===== src/rtl/simt_reconv_stack.sv =====
// Per-warp SIMT reconvergence stack.
// Each warp tracks its active thread mask across nested divergent branches.
// A divergent branch runs the taken threads first. The first sync at the
// reconvergence point switches to the not-taken threads. The second sync
// restores the pre-branch mask and resumes after the sync instruction.
module simt_reconv_stack #(
  parameter  int NUM_WARPS   = 8,
  parameter  int NUM_THREADS = 8,
  parameter  int DEPTH       = 4,
  parameter  int PC_W        = 10,
  localparam int WID_W       = (NUM_WARPS > 1) ? $clog2(NUM_WARPS) : 1
) (
  input  logic                           clk,
  input  logic                           rst,
  input  logic                           init_valid,
  input  logic [WID_W-1:0]               init_warp,
  input  logic [NUM_THREADS-1:0]         init_mask,
  input  logic                           br_valid,
  input  logic [WID_W-1:0]               br_warp,
  input  logic [NUM_THREADS-1:0]         br_taken,
  input  logic [PC_W-1:0]                br_target,
  input  logic [PC_W-1:0]                br_fallthru,
  input  logic                           sync_valid,
  input  logic [WID_W-1:0]               sync_warp,
  input  logic [PC_W-1:0]                sync_pc,
  output logic [NUM_WARPS*NUM_THREADS-1:0] active_mask_flat,
  output logic [NUM_WARPS-1:0]           redirect_vec,
  output logic [NUM_WARPS*PC_W-1:0]      redirect_pc_flat,
  output logic [NUM_WARPS-1:0]           stack_empty,
  output logic                           err_overflow,
  output logic                           err_underflow
);

  localparam int SP_W  = $clog2(DEPTH + 1);
  localparam int IDX_W = (DEPTH > 1) ? $clog2(DEPTH) : 1;

  typedef logic [NUM_THREADS-1:0] mask_t;
  typedef logic [PC_W-1:0]        pc_t;
  typedef logic [SP_W-1:0]        sp_t;
  typedef logic [IDX_W-1:0]       idx_t;

  localparam sp_t SP_FULL = sp_t'(DEPTH);
  localparam sp_t SP_ONE  = sp_t'(1);

  // Architectural per-warp state
  mask_t            mask_q        [NUM_WARPS];
  mask_t            mask_d        [NUM_WARPS];
  sp_t              sp_q          [NUM_WARPS];
  sp_t              sp_d          [NUM_WARPS];
  logic [DEPTH-1:0] pending_q     [NUM_WARPS];
  logic [DEPTH-1:0] pending_d     [NUM_WARPS];
  pc_t              redirect_pc_q [NUM_WARPS];
  pc_t              redirect_pc_d [NUM_WARPS];
  logic [NUM_WARPS-1:0] redirect_q, redirect_d;
  logic             err_ov_q, err_ov_d;
  logic             err_un_q, err_un_d;

  // Stack payload; the pending bit decides whether an entry is meaningful
  mask_t alt_mask_q   [NUM_WARPS][DEPTH];
  pc_t   alt_pc_q     [NUM_WARPS][DEPTH];
  mask_t saved_mask_q [NUM_WARPS][DEPTH];

  logic [NUM_WARPS-1:0] push_en;
  idx_t                 push_idx [NUM_WARPS];

  // Only one branch arrives per cycle, so its split is computed once
  mask_t br_a, br_t, br_n;
  assign br_a = mask_q[br_warp];
  assign br_t = br_taken & br_a;
  assign br_n = br_a & ~br_t;

  // Next-state: init wins over branch, branch wins over sync on one warp
  always_comb begin
    logic init_hit, br_hit, sync_hit;
    idx_t top;
    // NOTE: every _d gets a default before any branch so no path can leave
    // it unassigned; an unassigned path would infer a latch.
    mask_d        = mask_q;
    sp_d          = sp_q;
    pending_d     = pending_q;
    redirect_pc_d = redirect_pc_q;
    redirect_d    = '0;
    err_ov_d      = 1'b0;
    err_un_d      = 1'b0;
    push_en       = '0;
    for (int w = 0; w < NUM_WARPS; w++) begin
      push_idx[w] = idx_t'(sp_q[w]);
      top         = idx_t'(sp_q[w] - SP_ONE);
      init_hit    = init_valid && (init_warp == WID_W'(w));
      br_hit      = br_valid   && (br_warp   == WID_W'(w));
      sync_hit    = sync_valid && (sync_warp == WID_W'(w));
      if (init_hit) begin
        mask_d[w] = init_mask;
        sp_d[w]   = '0;
      end else if (br_hit) begin
        if (br_t != '0) begin
          redirect_d[w]    = 1'b1;
          redirect_pc_d[w] = br_target;
          if (br_n != '0) begin
            if (sp_q[w] != SP_FULL) begin
              push_en[w]                 = 1'b1;
              pending_d[w][push_idx[w]] = 1'b1;
              mask_d[w]                  = br_t;
              sp_d[w]                    = sp_q[w] + SP_ONE;
            end else begin
              err_ov_d = 1'b1;
            end
          end
        end
      end else if (sync_hit) begin
        if (sp_q[w] == '0) begin
          err_un_d = 1'b1;
        end else if (pending_q[w][top]) begin
          mask_d[w]         = alt_mask_q[w][top];
          redirect_d[w]     = 1'b1;
          redirect_pc_d[w]  = alt_pc_q[w][top];
          pending_d[w][top] = 1'b0;
        end else begin
          mask_d[w]        = saved_mask_q[w][top];
          redirect_d[w]    = 1'b1;
          redirect_pc_d[w] = sync_pc;
          sp_d[w]          = sp_q[w] - SP_ONE;
        end
      end
    end
  end

  // Control state register with synchronous reset
  always_ff @(posedge clk) begin
    // NOTE: sequential state uses non-blocking assignment so every register
    // samples the pre-edge values regardless of statement order.
    if (rst) begin
      for (int w = 0; w < NUM_WARPS; w++) begin
        mask_q[w]        <= '0;
        sp_q[w]          <= '0;
        pending_q[w]     <= '0;
        redirect_pc_q[w] <= '0;
      end
      redirect_q <= '0;
      err_ov_q   <= 1'b0;
      err_un_q   <= 1'b0;
    end else begin
      mask_q        <= mask_d;
      sp_q          <= sp_d;
      pending_q     <= pending_d;
      redirect_pc_q <= redirect_pc_d;
      redirect_q    <= redirect_d;
      err_ov_q      <= err_ov_d;
      err_un_q      <= err_un_d;
    end
  end

  // Stack payload write on push
  always_ff @(posedge clk) begin
    // NOTE: the payload array is deliberately not reset; it is only read
    // below sp, and every entry there was written by the push that
    // incremented sp.
    for (int w = 0; w < NUM_WARPS; w++) begin
      if (push_en[w]) begin
        alt_mask_q[w][push_idx[w]]   <= br_n;
        alt_pc_q[w][push_idx[w]]     <= br_fallthru;
        saved_mask_q[w][push_idx[w]] <= br_a;
      end
    end
  end

  // Flatten per-warp registers onto the output buses
  always_comb begin
    active_mask_flat = '0;
    redirect_pc_flat = '0;
    stack_empty      = '0;
    for (int w = 0; w < NUM_WARPS; w++) begin
      active_mask_flat[w*NUM_THREADS +: NUM_THREADS] = mask_q[w];
      redirect_pc_flat[w*PC_W +: PC_W]               = redirect_pc_q[w];
      stack_empty[w]                                 = (sp_q[w] == '0);
    end
  end

  assign redirect_vec  = redirect_q;
  assign err_overflow  = err_ov_q;
  assign err_underflow = err_un_q;

endmodule


===== config.mk =====
export PLATFORM = asap7
export DESIGN_NAME = simt_reconv_stack
export DESIGN_NICKNAME = d
export VERILOG_FILES = /design/src/rtl/simt_reconv_stack.sv
export SDC_FILE = /design/constraint.sdc
export NUM_CORES = 1
export LEC_CHECK = 0
export BUFFER_PORTS_ARGS = -buffer_cell BUFx4_ASAP7_75t_R
export CAP_MARGIN = 20
export CORE_ASPECT_RATIO = 0.6
export CORE_MARGIN = 1.2
export CORE_UTILIZATION = 56
export CORNER = BC
export CTS_BUF_LIST = BUFx16f_ASAP7_75t_R
export DETAILED_ROUTE_END_ITERATION = 8
export GPL_ROUTABILITY_DRIVEN = 1
export HOLD_SLACK_MARGIN = 8.0
export PLACE_DENSITY = 0.85
export SETUP_SLACK_MARGIN = 30.0
export SYNTH_ARGS = -nofsm -noshare
export SYNTH_HDL_FRONTEND = slang
export SYNTH_SLANG_ARGS = --single-unit

===== constraint.sdc =====
# times in ps, capacitances in fF
create_clock -name clk -period 375 [get_ports clk]
set_clock_uncertainty 5 [all_clocks]
set_input_delay 56.25 -clock clk [delete_from_list [all_inputs] [get_ports clk]]
set_output_delay 56.25 -clock clk [all_outputs]
set_load 1 [all_outputs]

After elaboration in Yosys (flattened, before gate mapping)
Memories as Yosys holds them, arrays and structs flattened.
Cells that the tools add are included.
- add/subtract/negate cells: 16
- magnitude comparators: 57
- eq/ne operators: 101
- mux-type cells: 588
- bitwise operators: 52
- reduce and logical (&&, ||, !) cells: 146
- operator list (cell ; count):
    two-way mux 32 bit ; 36
    two-way mux 40 bit ; 22
    two-way mux 8 bit ; 106
    two-way mux 10 bit ; 57
    OR reduction 32 bit ; 14
    OR reduction 40 bit ; 7
    binary-select mux 8 bit (select 2 bit) ; 16
    two-way mux 3 bit ; 77
    two-way mux 4 bit ; 56
    two-way mux 1 bit ; 169
    binary-select mux 10 bit (select 2 bit) ; 8
    demux 10 bit (select 2 bit) ; 8
    demux 8 bit (select 2 bit) ; 8
    != test 3 bit, second input constant ; 20
    AND reduction 7 bit ; 8
    greater-or-equal comparator 3 bit, second input constant ; 16
    logical AND 1 bit ; 48
    < comparator 2 x 3 -> 1 bit, second input constant ; 16
    NOT 2 -> 3 bit ; 16
    AND reduction 6 bit ; 8
    != test 2 x 1 -> 1 bit, second input constant ; 20
    != test 2 bit, second input constant ; 20
    AND reduction 5 bit ; 8
    equality test 3 bit, second input constant ; 12
    25 further kinds ; 184
- register bits: 210
- bits in writable memories: 832
- input port bits: 60
- memories: 3
- memory list (memory ; depth ; bits a word ; rd ports ; clocked after memory_dff ; wr ports ; RTL line ; source):
    alt_pc_q ; 8 ; 40 ; 8 ; 0 ; 1 ; 60 ; pc_t alt_pc_q [NUM_WARPS][DEPTH];
    alt_mask_q ; 8 ; 32 ; 8 ; 0 ; 1 ; 59 ; mask_t alt_mask_q [NUM_WARPS][DEPTH];
    saved_mask_q ; 8 ; 32 ; 8 ; 0 ; 1 ; 61 ; mask_t saved_mask_q [NUM_WARPS][DEPTH];

Logic depth before layout (Yosys ltp)
Gate-level depths: netlist of run 1.
- depth after elaboration: 47
- mapped depth: 15
- gate-level depth less buffers: 10

Worst setup path before layout of run 1
No wires, ideal clock.
- path kind: input-to-reg
- from: input port br_warp[1]
- to: memory alt_mask_q[0][86] (netlist bit)
- library setup time: 15.1 ps
- arrival time: 348.6 ps
- required time: 354.9 ps
- setup slack: 6.4 ps
- cell stages on the path: 13
- path buffers: 4
- cells stage by stage: BUFx2 > NOR2x2 > AO221x1 > NOR2x2 > AOI221x1 > NAND2x2 > NAND2x2 > BUFx3 > OR4x1 > BUFx3 > BUFx4f > NAND2x1 > OA21x2
- longest elaborated chain between the ends: 22
- elaborated cells between the ends (all ways): 101
- classes of those cells: 7 x eq/ne; 72 x mux; 4 x bitwise; 18 x reduce/logical
- RTL lines (element ; RTL line ; source):
    start, declared ; 19 ; input logic [WID_W-1:0] br_warp,
    NOT 3 -> 4 bit (implied by the code) ; 68 ; assign br_a = mask_q[br_warp];
    binary-select mux 8 bit (select 3 bit) ; 68 ;
    two-way mux 8 bit (implied by the code) (2 in a row) ; 68 ;
    AND 8 bit ; 69 ; assign br_t = br_taken & br_a;
    NOT 8 bit ; 70 ; assign br_n = br_a & ~br_t;
    AND 8 bit ; 70 ;
    nonzero test 8 bit ; 99 ; if (br_n != '0) begin
    two-way mux 1 bit ; 99 ;
    two-way mux 1 bit ; 96 ; if (br_t != '0) begin
    two-way mux 1 bit ; 95 ; end else if (br_hit) begin
    two-way mux 1 bit ; 92 ; if (init_hit) begin
    two-way mux 1 bit ; 159 ; if (push_en[w]) begin
    two-way mux 32 bit (implied by the code) ; 160 ; alt_mask_q[w][push_idx[w]] <= br_n;
    OR reduction 32 bit (no source line) ; n/a ;
    two-way mux 3 bit (no source line) or two-way mux 32 bit (tied branches) (7 in a row) ; n/a ;
    end, declared ; 59 ;
Several ways; a longest one is shown, not always the timed one. The select of a mux whose other input is x is not followed.

Final worst setup path of run 1
- from: register mask_q, in the netlist active_mask_flat[10]
- to: memory alt_mask_q[0][66] (netlist bit)
- longest elaborated chain between the ends: 21
- elaborated cells between the ends (all ways): 84
- classes of those cells: 72 x mux; 3 x bitwise; 9 x reduce/logical
- RTL lines (element ; RTL line ; source):
    start, declared ; 46 ; mask_t mask_q [NUM_WARPS];
    start signal, assigned ; 143 ; mask_q <= mask_d;
    binary-select mux 8 bit (select 3 bit) (*) ; 68 ;
    two-way mux 8 bit (implied by the code) (*) (2 in a row) ; 68 ;
    AND 8 bit ; 69 ;
    NOT 8 bit ; 70 ;
    AND 8 bit ; 70 ;
    nonzero test 8 bit ; 99 ;
    two-way mux 1 bit ; 99 ;
    two-way mux 1 bit ; 96 ;
    two-way mux 1 bit ; 95 ;
    two-way mux 1 bit ; 92 ;
    two-way mux 1 bit ; 159 ;
    two-way mux 32 bit (implied by the code) ; 160 ;
    OR reduction 32 bit (no source line) ; n/a ;
    two-way mux 3 bit (no source line) or two-way mux 32 bit (tied branches) (7 in a row) ; n/a ;
Mark *: on every way between the ends. The rest lies on a longest branch, timed or not. The select of a mux whose other input is x is not followed.

==> results.ini, run 1 <==
[run_status]
outcome = completed

[layout]
instances_no_fill = 6423
antenna_cells = 0
mostFrequentLayoutCell = DFFHQNx1
utilization_pct = 60.5
final_cell_mix = 1,028 x DFFHQNx1, 863 x NAND2x1, 636 x AO21x1, 607 x OA211x2, 596 x OA21x2
design_area_sq_um = 806
final-seq-area_sq_um = 304
multi_input_area_sq_um = 398
fill_cells = 6479
syn_to_final_growth_pct = 6.33
drive_gt1_share_pct = 37.2
nNetsFinal = 6183

[placement]
hpwl_um = 14200
numPortBuffers = 221
placed_area_sq_um = 785
place_congestion = 0.683
placed_cells = 6326

[clock_tree]
cts_sinks = 1042
htreeDepth = 2
clock_path_buffers = 3
clk_pin_slew_ps = 26
cts_buffers = 47
tritoncts = built
clockRootBuffer = BUFx16f
clk_latency_ps = 78

[synthesis]
yosysSeqAreaShare_pct = 40.1
synthFlopType = DFFHQNx1
yosys_warnings = 1
synth_cells = 6129
synthesis.nets = 6189
postSynthAreaPerCell_sq_um = 0.124
yosysUniqueCellTypes = 42
syn-cell-area_sq_um = 758
ys_ff_latch = 1042
async_flop_share_pct = 0

[sta]
fmax_ghz = 2.78
slew_violations = 0
fin_crit_ps = 360
relSlewSlack_pct = 38.9
hold_violations = 0
rsz0062_at_grt = yes
setup_viol = 0
finalCritPeriodShare_pct = 96.0
worst_pin_slew_ps = 195

[critical_path]
worstSetupEndpointType = register
rr_worst_depth = 11
timing.rr.start = active_mask_flat[10]
cp-start-kind = register
crit_slowest_cell = DFFHQNx2
critPathKind = register to register
slowest_delay_ps = 55
cp.required_ps = 443
rrSetupSlack_ps = 15
rr_endpoint = alt_mask_q[0][66]
arrival_ps = 428
cp_max_fo = 34
crit_chain = AND2x2, AO21x1, AOI22x1, AND3x1, OR3x1, OR2x2, AND2x4, AND4x2, BUFx24, NOR2x1, AO21x1
crit_top_cell = AO21x1

[floorplan]
die_area_sq_um = 1540
die_x_um = 49.9
coreArea_sq_um = 1330
die_h_um = 30.9
num_rows = 104
start_util_pct = 56.9
ios = 222

[routing]
vias_per_cell = 8.91
ant_nets = 0
drt_iter0_drc = 1804
wl_per_cell_um = 3.27
wl_um = 21000
num_vias = 57200
dr.pass1.iters = 4
remaining_drc_errors = 0

[worst_hold_path]
holdPathStages = 2
worstHoldStart = br_fallthru[6]
holdCritPathClass = primary input to register
holdPathEnd = alt_pc_q[1][46]

[pwr]
ir_drop_uv = 7510
leakage_uw = 0.590
power.total_uw = 10800
powerDensity_nw_per_um2 = 13400

[flow_run]
drv_cap = 0

[global_routing]
grtUsageTotal_pct = 15.6
grt-ovfl-total = 0
grt_pass1_vias = 48300
grt_max_degree = 78
grt_pass1_wl_um = 29700

## cell families after synthesis
logic type	share of synthesized area, %
flops	40.1
simple gates	23.3
buf+inv	8.78
xor+xnor	0.529
compound gates	27.3
## worst max-delay path: cells and delay by family, from the launching register on
family                 cells  cell delay (ps)
and+or+nand+nor            7              183
DFF                        1               55
buffers and inverters      1               23
AOI/OAI and AO/OA          3               56
## routing by layer
metal	routed length [um]	global-route usage, %
M7	13	0.0825
M6	32	0
M5	961	4.19
M4	4080	6.84
M3	9390	29.3
M2	6550	36.3
## repair_timing
| item | CTS | global route |
|---|---|---|
| hold buffers | 4 | 0 |
| endpoints found under the setup margin | 0 | 168 |
| setup buffers | 0 | 4 |
| resized for setup | 0 | 9 |
| hold endpoints to repair | 13 | 0 |
## synth_stat cells, drive strengths merged (2+ instances only)
cell	instances	area, sq um
AND2	188	16.6
AND3	83	7.26
AND4	39	3.98
AND5	9	1.57
AO21	636	55.6
AO22	6	0.787
AO221	16	2.33
AO32	16	1.87
AOI21	35	4.08
AOI211	5	0.875
AOI22	6	0.875
AOI221	9	1.84
BUF	556	43.1
DFFHQN	1042	304
INV	536	23.5
NAND2	957	83.8
NAND3	6	0.962
NOR2	341	30.0
NOR3	4	0.642
OA21	596	60.8
OA211	607	70.8
OA33	2	0.292
OAI21	47	5.48
OAI22	5	0.729
OR2	80	7.00
OR3	228	19.9
OR4	38	3.88
OR5	7	0.816
XNOR2	24	3.85
## how the worst max path moves through the flow
stage	start	endpoint	slack, ps	depth (start not counted)
2_1_floorplan	br_warp[0]	alt_mask_q[0][49]	17	14
3_3_place_gp	br_warp[0]	saved_mask_q[1][105]	-7	13
3_5_place_dp	br_warp[0]	alt_pc_q[1][81]	-13	12
4_1_cts	active_mask_flat[40]	active_mask_flat[22]	32	11
5_1_grt	active_mask_flat[10]	saved_mask_q[1][105]	26	11
6_report	active_mask_flat[10]	alt_mask_q[0][66]	15	11
## power by group
group          switching, uW  internal [uW]
Sequential               483           5170
Clock                   1530           1320
Combinational           1020           1290
Total                   3040           7780
## registers in the layout (all words and copies together) (netlist names)
signal            cells
active_mask_flat     64
alt_mask_q          256
alt_pc_q            320
err_overflow          1
err_underflow         1
pending_q            32
push_idx             16
redirect_pc_flat     80
redirect_vec          8
saved_mask_q        256
sp_q                  8
## area by class of cell
cell class / count / share of cell area, %
well taps: 261 / 0.944
clock buffers: 52 / 2.07
inverters: 536 / 2.91
multi-input cells: 3996 / 49.4
repair buffers: 500 / 6.60
flip-flops and latches: 1042 / 37.7
clock inverters: 36 / 0.387
## through the flow
step,TNS [ps],setup WS (ps),hold slack (ps)
3_5_place_dp,-1978,-12.8,38.0
2_1_floorplan,0,16.6,36.0
6_report,0,14.9,19.3
3_3_place_gp,-537,-7.02,38.0
5_1_grt,0,26.5,15.8
4_1_cts,0,31.8,10.5
Power figures use the tool's default switching activity.
==> inputs of run 2 (changes only) <==
--- a/config.mk
+++ b/config.mk
@@ -9,13 +9,13 @@
 export CAP_MARGIN = 20
 export CORE_ASPECT_RATIO = 0.6
 export CORE_MARGIN = 1.2
-export CORE_UTILIZATION = 56
+export CORE_UTILIZATION = 65
 export CORNER = BC
 export CTS_BUF_LIST = BUFx16f_ASAP7_75t_R
 export DETAILED_ROUTE_END_ITERATION = 8
 export GPL_ROUTABILITY_DRIVEN = 1
 export HOLD_SLACK_MARGIN = 8.0
-export PLACE_DENSITY = 0.85
+export PLACE_DENSITY = 0.92
 export SETUP_SLACK_MARGIN = 30.0
 export SYNTH_ARGS = -nofsm -noshare
 export SYNTH_HDL_FRONTEND = slang
==> constraint.sdc (replaced) <==
# times in ps, capacitances in fF
create_clock -name clk -period 420 [get_ports clk]
set_clock_uncertainty 5 [all_clocks]
set_input_delay 63 -clock clk [delete_from_list [all_inputs] [get_ports clk]]
set_output_delay 63 -clock clk [all_outputs]
set_load 1 [all_outputs]
==> run 2 against run 1 <==
Effect of this change: highest routed layer unchanged; critical path type unchanged; hold slack improved by 2.1 ps; non-clock buffer count decreased by 96; combinational power decreased by 13%; critical endpoint is now alt_pc_q[1][122]; via count decreased by 1.2%; maximum frequency decreased by 7.0%; clock power decreased by 13%; routed wire length decreased by 4.3%.
==> results.ini, run 2 (synthesized netlist as in run 1, its figures left out) <==
[run_status]
outcome = completed

[critical_path]
crit_buf_inv = 2  ; +1
crit_top_cell = AO21x1
cp_max_fo = 53  ; +56%
cp.required_ps = 474  ; +31 ps
cp-start-kind = register
crit_slowest_cell = DFFHQNx1
cp_top_family = compound AO/OA/AOI/OAI gates
arrival_ps = 441  ; +13 ps
crit_chain = AND2x2, AO21x1, AO22x1, NOR2x2, AOI221x1, BUFx3, AO21x1, OR4x1, BUFx6f, NAND2x1, OA21x2
slowest_delay_ps = 54  ; -2 ps
worstSetupEndpointType = register
critPathKind = register to register

[placement]
place_worst_setup_slack_ps = 13.5  ; +26.3 ps
place_congestion = 0.695  ; +1.6%
placed_area_sq_um = 763  ; -2.8%
hpwl_um = 13300  ; -6.7%
numPortBuffers = 221  ; unchanged

[clock_tree]
clockRootBuffer = BUFx16f
cts_sinks = 1042  ; unchanged
cts_buffers = 47  ; unchanged
tritoncts = built
post_cts.repair.setup_buffers = 0  ; unchanged
clock_path_buffers = 3  ; unchanged
htreeDepth = 2  ; unchanged
clk_pin_slew_ps = 19  ; -7 ps
clk_latency_ps = 79  ; +2 ps

[pwr]
power.total_uw = 9510  ; -12%
powerDensity_nw_per_um2 = 12200  ; -9.5%
leakage_uw = 0.555  ; -5.8%
ir_drop_uv = 5240  ; -30%

[routing]
num_vias = 56500  ; -1.2%
vias_per_cell = 8.96  ; +0.66%
ant_nets = 0  ; unchanged
drt_iter0_drc = 1855  ; +2.8%
wl_per_cell_um = 3.19  ; -2.5%
wl_um = 20100  ; -4.3%
remaining_drc_errors = 0  ; unchanged
dr.pass1.iters = 7  ; +3

[floorplan]
die_x_um = 46.5  ; -6.8%
start_util_pct = 65.8  ; +8.8 points
die_h_um = 28.9  ; -6.6%
coreArea_sq_um = 1150  ; -13%
die_area_sq_um = 1340  ; -13%
ios = 222  ; unchanged
num_rows = 97  ; -6.7%

[sta]
layout_setup_ws_ps = 32.7  ; +17.8 ps
slew_violations = 0  ; unchanged
hold_violations = 0  ; unchanged
finalCritPeriodShare_pct = 92.2  ; -3.8 points
relSlewSlack_pct = 26.6  ; -12 points
fin_crit_ps = 387  ; +27.2 ps
fmax_ghz = 2.58  ; -7.0%
hold-worst-slack_ps = 21.4  ; +2.09 ps
worst_pin_slew_ps = 235  ; +39.5 ps
setup_viol = 0  ; unchanged
finalSetupTns_ps = 0  ; unchanged
rsz0062_at_grt = no

[layout]
fill_cells = 5418  ; -16%
largest_reg_flops = 320  ; unchanged
final_cell_mix = 1,034 x DFFHQNx1, 955 x NAND2x1, 636 x AO21x1, 607 x OA211x2, 596 x OA21x2
antenna_cells = 0  ; unchanged
syn_to_final_growth_pct = 3.29
drive_gt1_share_pct = 33.0  ; -4.2 points
design_area_sq_um = 783  ; -2.9%
nNetsFinal = 6086  ; -1.6%
mostFrequentLayoutCell = DFFHQNx1

[global_routing]
grt_pass1_vias = 48300  ; +0.064%
grt_max_degree = 101  ; +29%
grt-ovfl-total = 0  ; unchanged
grtUsageTotal_pct = 17.3  ; +1.7 points
grt_pass1_wl_um = 28800  ; -3.2%

[flow_run]
drv_cap = 0  ; unchanged

[worst_hold_path]
holdCritPathClass = primary input to register

[run 2: changes by cell type in the layout (fill, tap and decap cells not counted), moves of 7 or more]
cell / delta
BUFx3: -43
NAND2x1: +92
NAND2x2: -93
INVx1: +7
BUFx6f: -53
NOR2x1: +71
NOR2x2: -71
[run 2: final timing paths]
| check | from | endpoint | slack [ps] | cells past startpoint |
|---|---|---|---|---|
| worst min-delay path | init_mask[4] | active_mask_flat[36] | 21 | 2 |
| worst max-delay path | active_mask_flat[8] | alt_pc_q[1][122] | 33 | 11 |
| worst min register to register | pending_q[5] | pending_q[5] | 39 | 1 |
| worst max register to register | active_mask_flat[8] | alt_pc_q[1][122] | 33 | 11 |
[run 2: where the power goes]
| part | switching, uW | leakage [uW] | internal (uW) |
|---|---|---|---|
| Clock | 1330 | 0.0181 | 1150 |
| Combinational | 898 | 0.392 | 1100 |
| Sequential | 413 | 0.145 | 4610 |
[run 2: area by class of cell]
type / count / area (sq um) / share of cell area (%)
Tap cell: 243 / 7.09 / 0.905
Timing Repair Buffer: 404 / 41.6 / 5.32
Multi-Input combinational cell: 3995 / 388 / 49.5
Sequential cell: 1042 / 304 / 38.8
Inverter: 536 / 23.5 / 3.00
Clock inverter: 36 / 2.77 / 0.354
Clock buffer: 51 / 16.4 / 2.09
[run 2: metal layers]
| layer | GRT usage [%] | routed length [um] | part of all wire [%] |
|---|---|---|---|
| M7 | 0.380 | 56 | 0.28 |
| M3 | 32.0 | 8810 | 44 |
| M2 | 38.5 | 5920 | 29 |
| M5 | 5.51 | 1080 | 5.4 |
| M4 | 8.98 | 4170 | 21 |
| M6 | 0.367 | 91 | 0.45 |
[run 2: worst reg2reg max path, stage delays in order (launching register included)]
cell and delay, ps:
DFFHQNx1 54, AND2x2 24, AO21x1 15, AO22x1 27
NOR2x2 11, AOI221x1 34, BUFx3 29, AO21x1 26
OR4x1 32, BUFx6f 22, NAND2x1 68, OA21x2 19
[run 2: timing repair]
action	CTS	global route
hold buffers	5	0
hold endpoints to repair	6	0
resized for setup	0	0
[run 2: metrics by stage]
step,instances,utilization (%)
final,6307,67.9
after global routing,6307,67.9
after CTS,6307,67.9
after detailed placement,6215,66.2
after global placement,6214,66.2
after floorplan,6129,-
==> inputs of run 3 (changes only) <==
--- a/config.mk
+++ b/config.mk
@@ -5,6 +5,7 @@
 export SDC_FILE = /design/constraint.sdc
 export NUM_CORES = 1
 export LEC_CHECK = 0
+export ABC_AREA = 1
 export BUFFER_PORTS_ARGS = -buffer_cell BUFx4_ASAP7_75t_R
 export CAP_MARGIN = 20
 export CORE_ASPECT_RATIO = 0.6
==> run 3 against run 2 <==
Effect of this change: combinational power is 58% lower; sequential share of layout area shrank 3.9 points; largest cell class unchanged; first-iteration DRC count increased by 4.4%; sequential cell count is the same; routed wire length rose by 11%; critical path type unchanged; die area rose by 9.5%; synthesized cell count is 8.0% higher; utilization up 0.46 points; maximum frequency grew 2.9%; hold slack lost 1.5 ps; register-to-register slack improved by 11 ps; largest power group unchanged.
==> results.ini, run 3 <==
[floorplan]
die_x_um = 48.7  ; +4.7%
start_util_pct = 65.6  ; -0.16 points
ios = 222  ; unchanged
die_h_um = 30.2  ; +4.6%
coreArea_sq_um = 1270  ; +10%
num_rows = 102  ; +5.2%
die_area_sq_um = 1470  ; +9.5%

[pwr]
powerDensity_nw_per_um2 = 8540  ; -30%
leakage_uw = 0.573  ; +3.2%
ir_drop_uv = 5610  ; +7.1%

[global_routing]
grt-ovfl-total = 0  ; unchanged
grtUsageTotal_pct = 17.7  ; +0.40 points
grt_pass1_vias = 52700  ; +9.0%
grt_max_degree = 82  ; -19%
grt_pass1_wl_um = 32000  ; +11%

[clock_tree]
tritoncts = built
clk_latency_ps = 73  ; -7 ps
clockRootBuffer = BUFx16f
htreeDepth = 2  ; unchanged
post_cts.repair.setup_buffers = 0  ; unchanged
clk_pin_slew_ps = 17  ; about the same
post_cts_resized = 0  ; unchanged
cts_hold_repair.buffers = 0  ; -5
cts_buffers = 47  ; unchanged
clock_path_buffers = 3  ; unchanged
cts_sinks = 1042  ; unchanged

[worst_hold_path]
holdPathEnd = alt_pc_q[0][71]
holdCritPathClass = primary input to register
holdPathStages = 3  ; +1
worstHoldStart = br_fallthru[1]

[routing]
drt_iter0_drc = 1936  ; +4.4%
num_vias = 61500  ; +8.8%
wl_um = 22400  ; +11%
dr.pass1.iters = 6  ; -1
remaining_drc_errors = 0  ; unchanged
ant_nets = 0  ; unchanged
vias_per_cell = 8.88  ; -0.94%
wl_per_cell_um = 3.23  ; +1.3%

[critical_path]
cp.required_ps = 472  ; -2 ps
crit_chain = INVx1, NAND2x1, AOI21x1, OAI21x1, AOI21x1, INVx1, NAND2x1, NOR2x1, NAND2x2, NAND2x2, NOR3x2, BUFx6f, BUFx6f, NAND3x1, NAND2x1
crit_buf_inv = 4  ; +2
cp_top_family = simple AND/OR/NAND/NOR gates
timing.rr.start = active_mask_flat[43]
cp-start-kind = register
slowest_delay_ps = 44  ; -9 ps
cp_max_fo = 22  ; -58%
arrival_ps = 429  ; -13 ps
rr_worst_depth = 15  ; +4
worstSetupEndpointType = register
rr_endpoint = saved_mask_q[1][16]
crit_top_cell = NAND2x1
rrSetupSlack_ps = 44  ; +11 ps
critPathKind = register to register
crit_slowest_cell = DFFHQNx1

[sta]
slew_violations = 0  ; unchanged
worst_pin_slew_ps = 262  ; +27.4 ps
fmax_ghz = 2.66  ; +2.9%
finalCritPeriodShare_pct = 89.6  ; -2.6 points
hold_violations = 0  ; unchanged
rsz0062_at_grt = no
relSlewSlack_pct = 18.0  ; -8.6 points
finalSetupTns_ps = 0  ; unchanged
fin_crit_ps = 376  ; -10.9 ps
setup_viol = 0  ; unchanged

[layout]
syn_to_final_growth_pct = 4.24
drive_gt1_share_pct = 16.0  ; -17 points
mostFrequentLayoutCell = DFFHQNx1
fill_cells = 5665  ; +4.6%
largest_reg_flops = 320  ; unchanged
utilization_pct = 68.4  ; +0.46 points
antenna_cells = 0  ; unchanged
nNetsFinal = 6690  ; +9.9%
final_cell_mix = 1,042 x DFFHQNx1, 1,031 x INVx1, 803 x NAND2x1, 766 x OAI21x1, 472 x NOR2x1

[flow_run]
drv_cap = 0  ; unchanged

[synthesis]
synthFlopType = DFFHQNx1
async_flop_share_pct = 0  ; unchanged
yosys_warnings = 1  ; unchanged
synth_top_cell_by_area = DFFHQNx1
postSynthAreaPerCell_sq_um = 0.126  ; +2.0%
synth.top_cells.by_area = DFFHQNx1 36%, OAI21x1 11%, NAND2x1 8.5%
synth_commonest_cells = 1,042 x DFFHQNx1, 1,033 x INVx1, 812 x NAND2x1
syn-cell-area_sq_um = 835  ; +10%
yosysUniqueCellTypes = 43  ; +2.4%
yosysSeqAreaShare_pct = 36.4  ; -3.7 points
ys_ff_latch = 1042  ; unchanged
synth.top_cell.area_share_pct = 36.4  ; -3.7 points
synth_most_common_cell = DFFHQNx1
synthesis.nets = 6677  ; +7.9%
synth_cells = 6617  ; +8.0%

[placement]
place_congestion = 0.670  ; -3.5%
numPortBuffers = 221  ; unchanged
hpwl_um = 16100  ; +21%

[run_status]
outcome = completed

## run 3: cell count changes after synthesis, sizes merged, moves of 227 or more
cell	before	now
INV	536	1039
OA211	607	5
OAI21	47	766
AOI21	35	265
AO21	636	239
OA21	596	307
OR3	228	1
## run 3: worst max path at each step
stage,slack (ps),from,end,cells past startpoint
finish,44,active_mask_flat[43],saved_mask_q[1][16],15
global route,36,active_mask_flat[43],saved_mask_q[0][64],15
CTS,54,active_mask_flat[43],saved_mask_q[0][71],15
detailed placement,1,br_warp[0],saved_mask_q[0][69],16
global placement,5,br_warp[0],alt_pc_q[0][85],16
floorplan,67,br_warp[1],saved_mask_q[0][43],16
## run 3: logic make-up after synthesis
| kind of cell | synth area share (%) |
|---|---|
| DFF | 36.4 |
| and+or+nand+nor | 22.3 |
| AOI/OAI and AO/OA | 30.3 |
| buffers and inverters | 10.7 |
| xor gates and xnor gates | 0.307 |
## run 3: cell type report
| type | count | area, sq um | share of cell area [%] |
|---|---|---|---|
| clock buffer | 55 | 17.6 | 2.03 |
| clock inverter | 32 | 2.38 | 0.273 |
| inverter | 1039 | 45.7 | 5.25 |
| multi-input combinational | 4008 | 443 | 50.8 |
| sequential | 1042 | 304 | 34.9 |
| tap | 256 | 7.46 | 0.858 |
| timing repair buffer | 492 | 50.9 | 5.85 |
## run 3: tightest hold or removal path: stages
cell	delay (ps)
BUFx4	25
NOR3x1	12
NOR2x1	9
## run 3: per-layer routing
metal	GRT usage [%]	share of wire (%)	wire length [um]	up-vias
M1	-	-	-	21800
M2	38.6	28	6350	32300
M3	32.2	43	9640	6269
M4	11.2	23	5090	917
M5	4.87	4.9	1100	113
M6	0.649	0.66	148	31
M7	0.271	0.24	54	-
## run 3: power breakdown
group          leakage, uW  internal [uW]  switching (uW)  total (uW)
sequential           0.164           3940            70.8        4010
clock               0.0193           1230            1350        2580
combinational        0.390            308             538         847
total                0.573           5480            1960        7430
## run 3: stage by stage
step                      instances  setup slack (ps)  hold WS, ps  total power (uW)  area, sq um
final                          6924              43.6         19.9              7430          871
after detailed placement       6837              1.14         31.3              4970          850
after global placement         6837              4.58         31.0              4960          850
after global routing           6924              36.4         16.5              7520          871
after floorplan                6617              66.6         30.1              4770          835
after CTS                      6924              53.8         11.5              7400          871
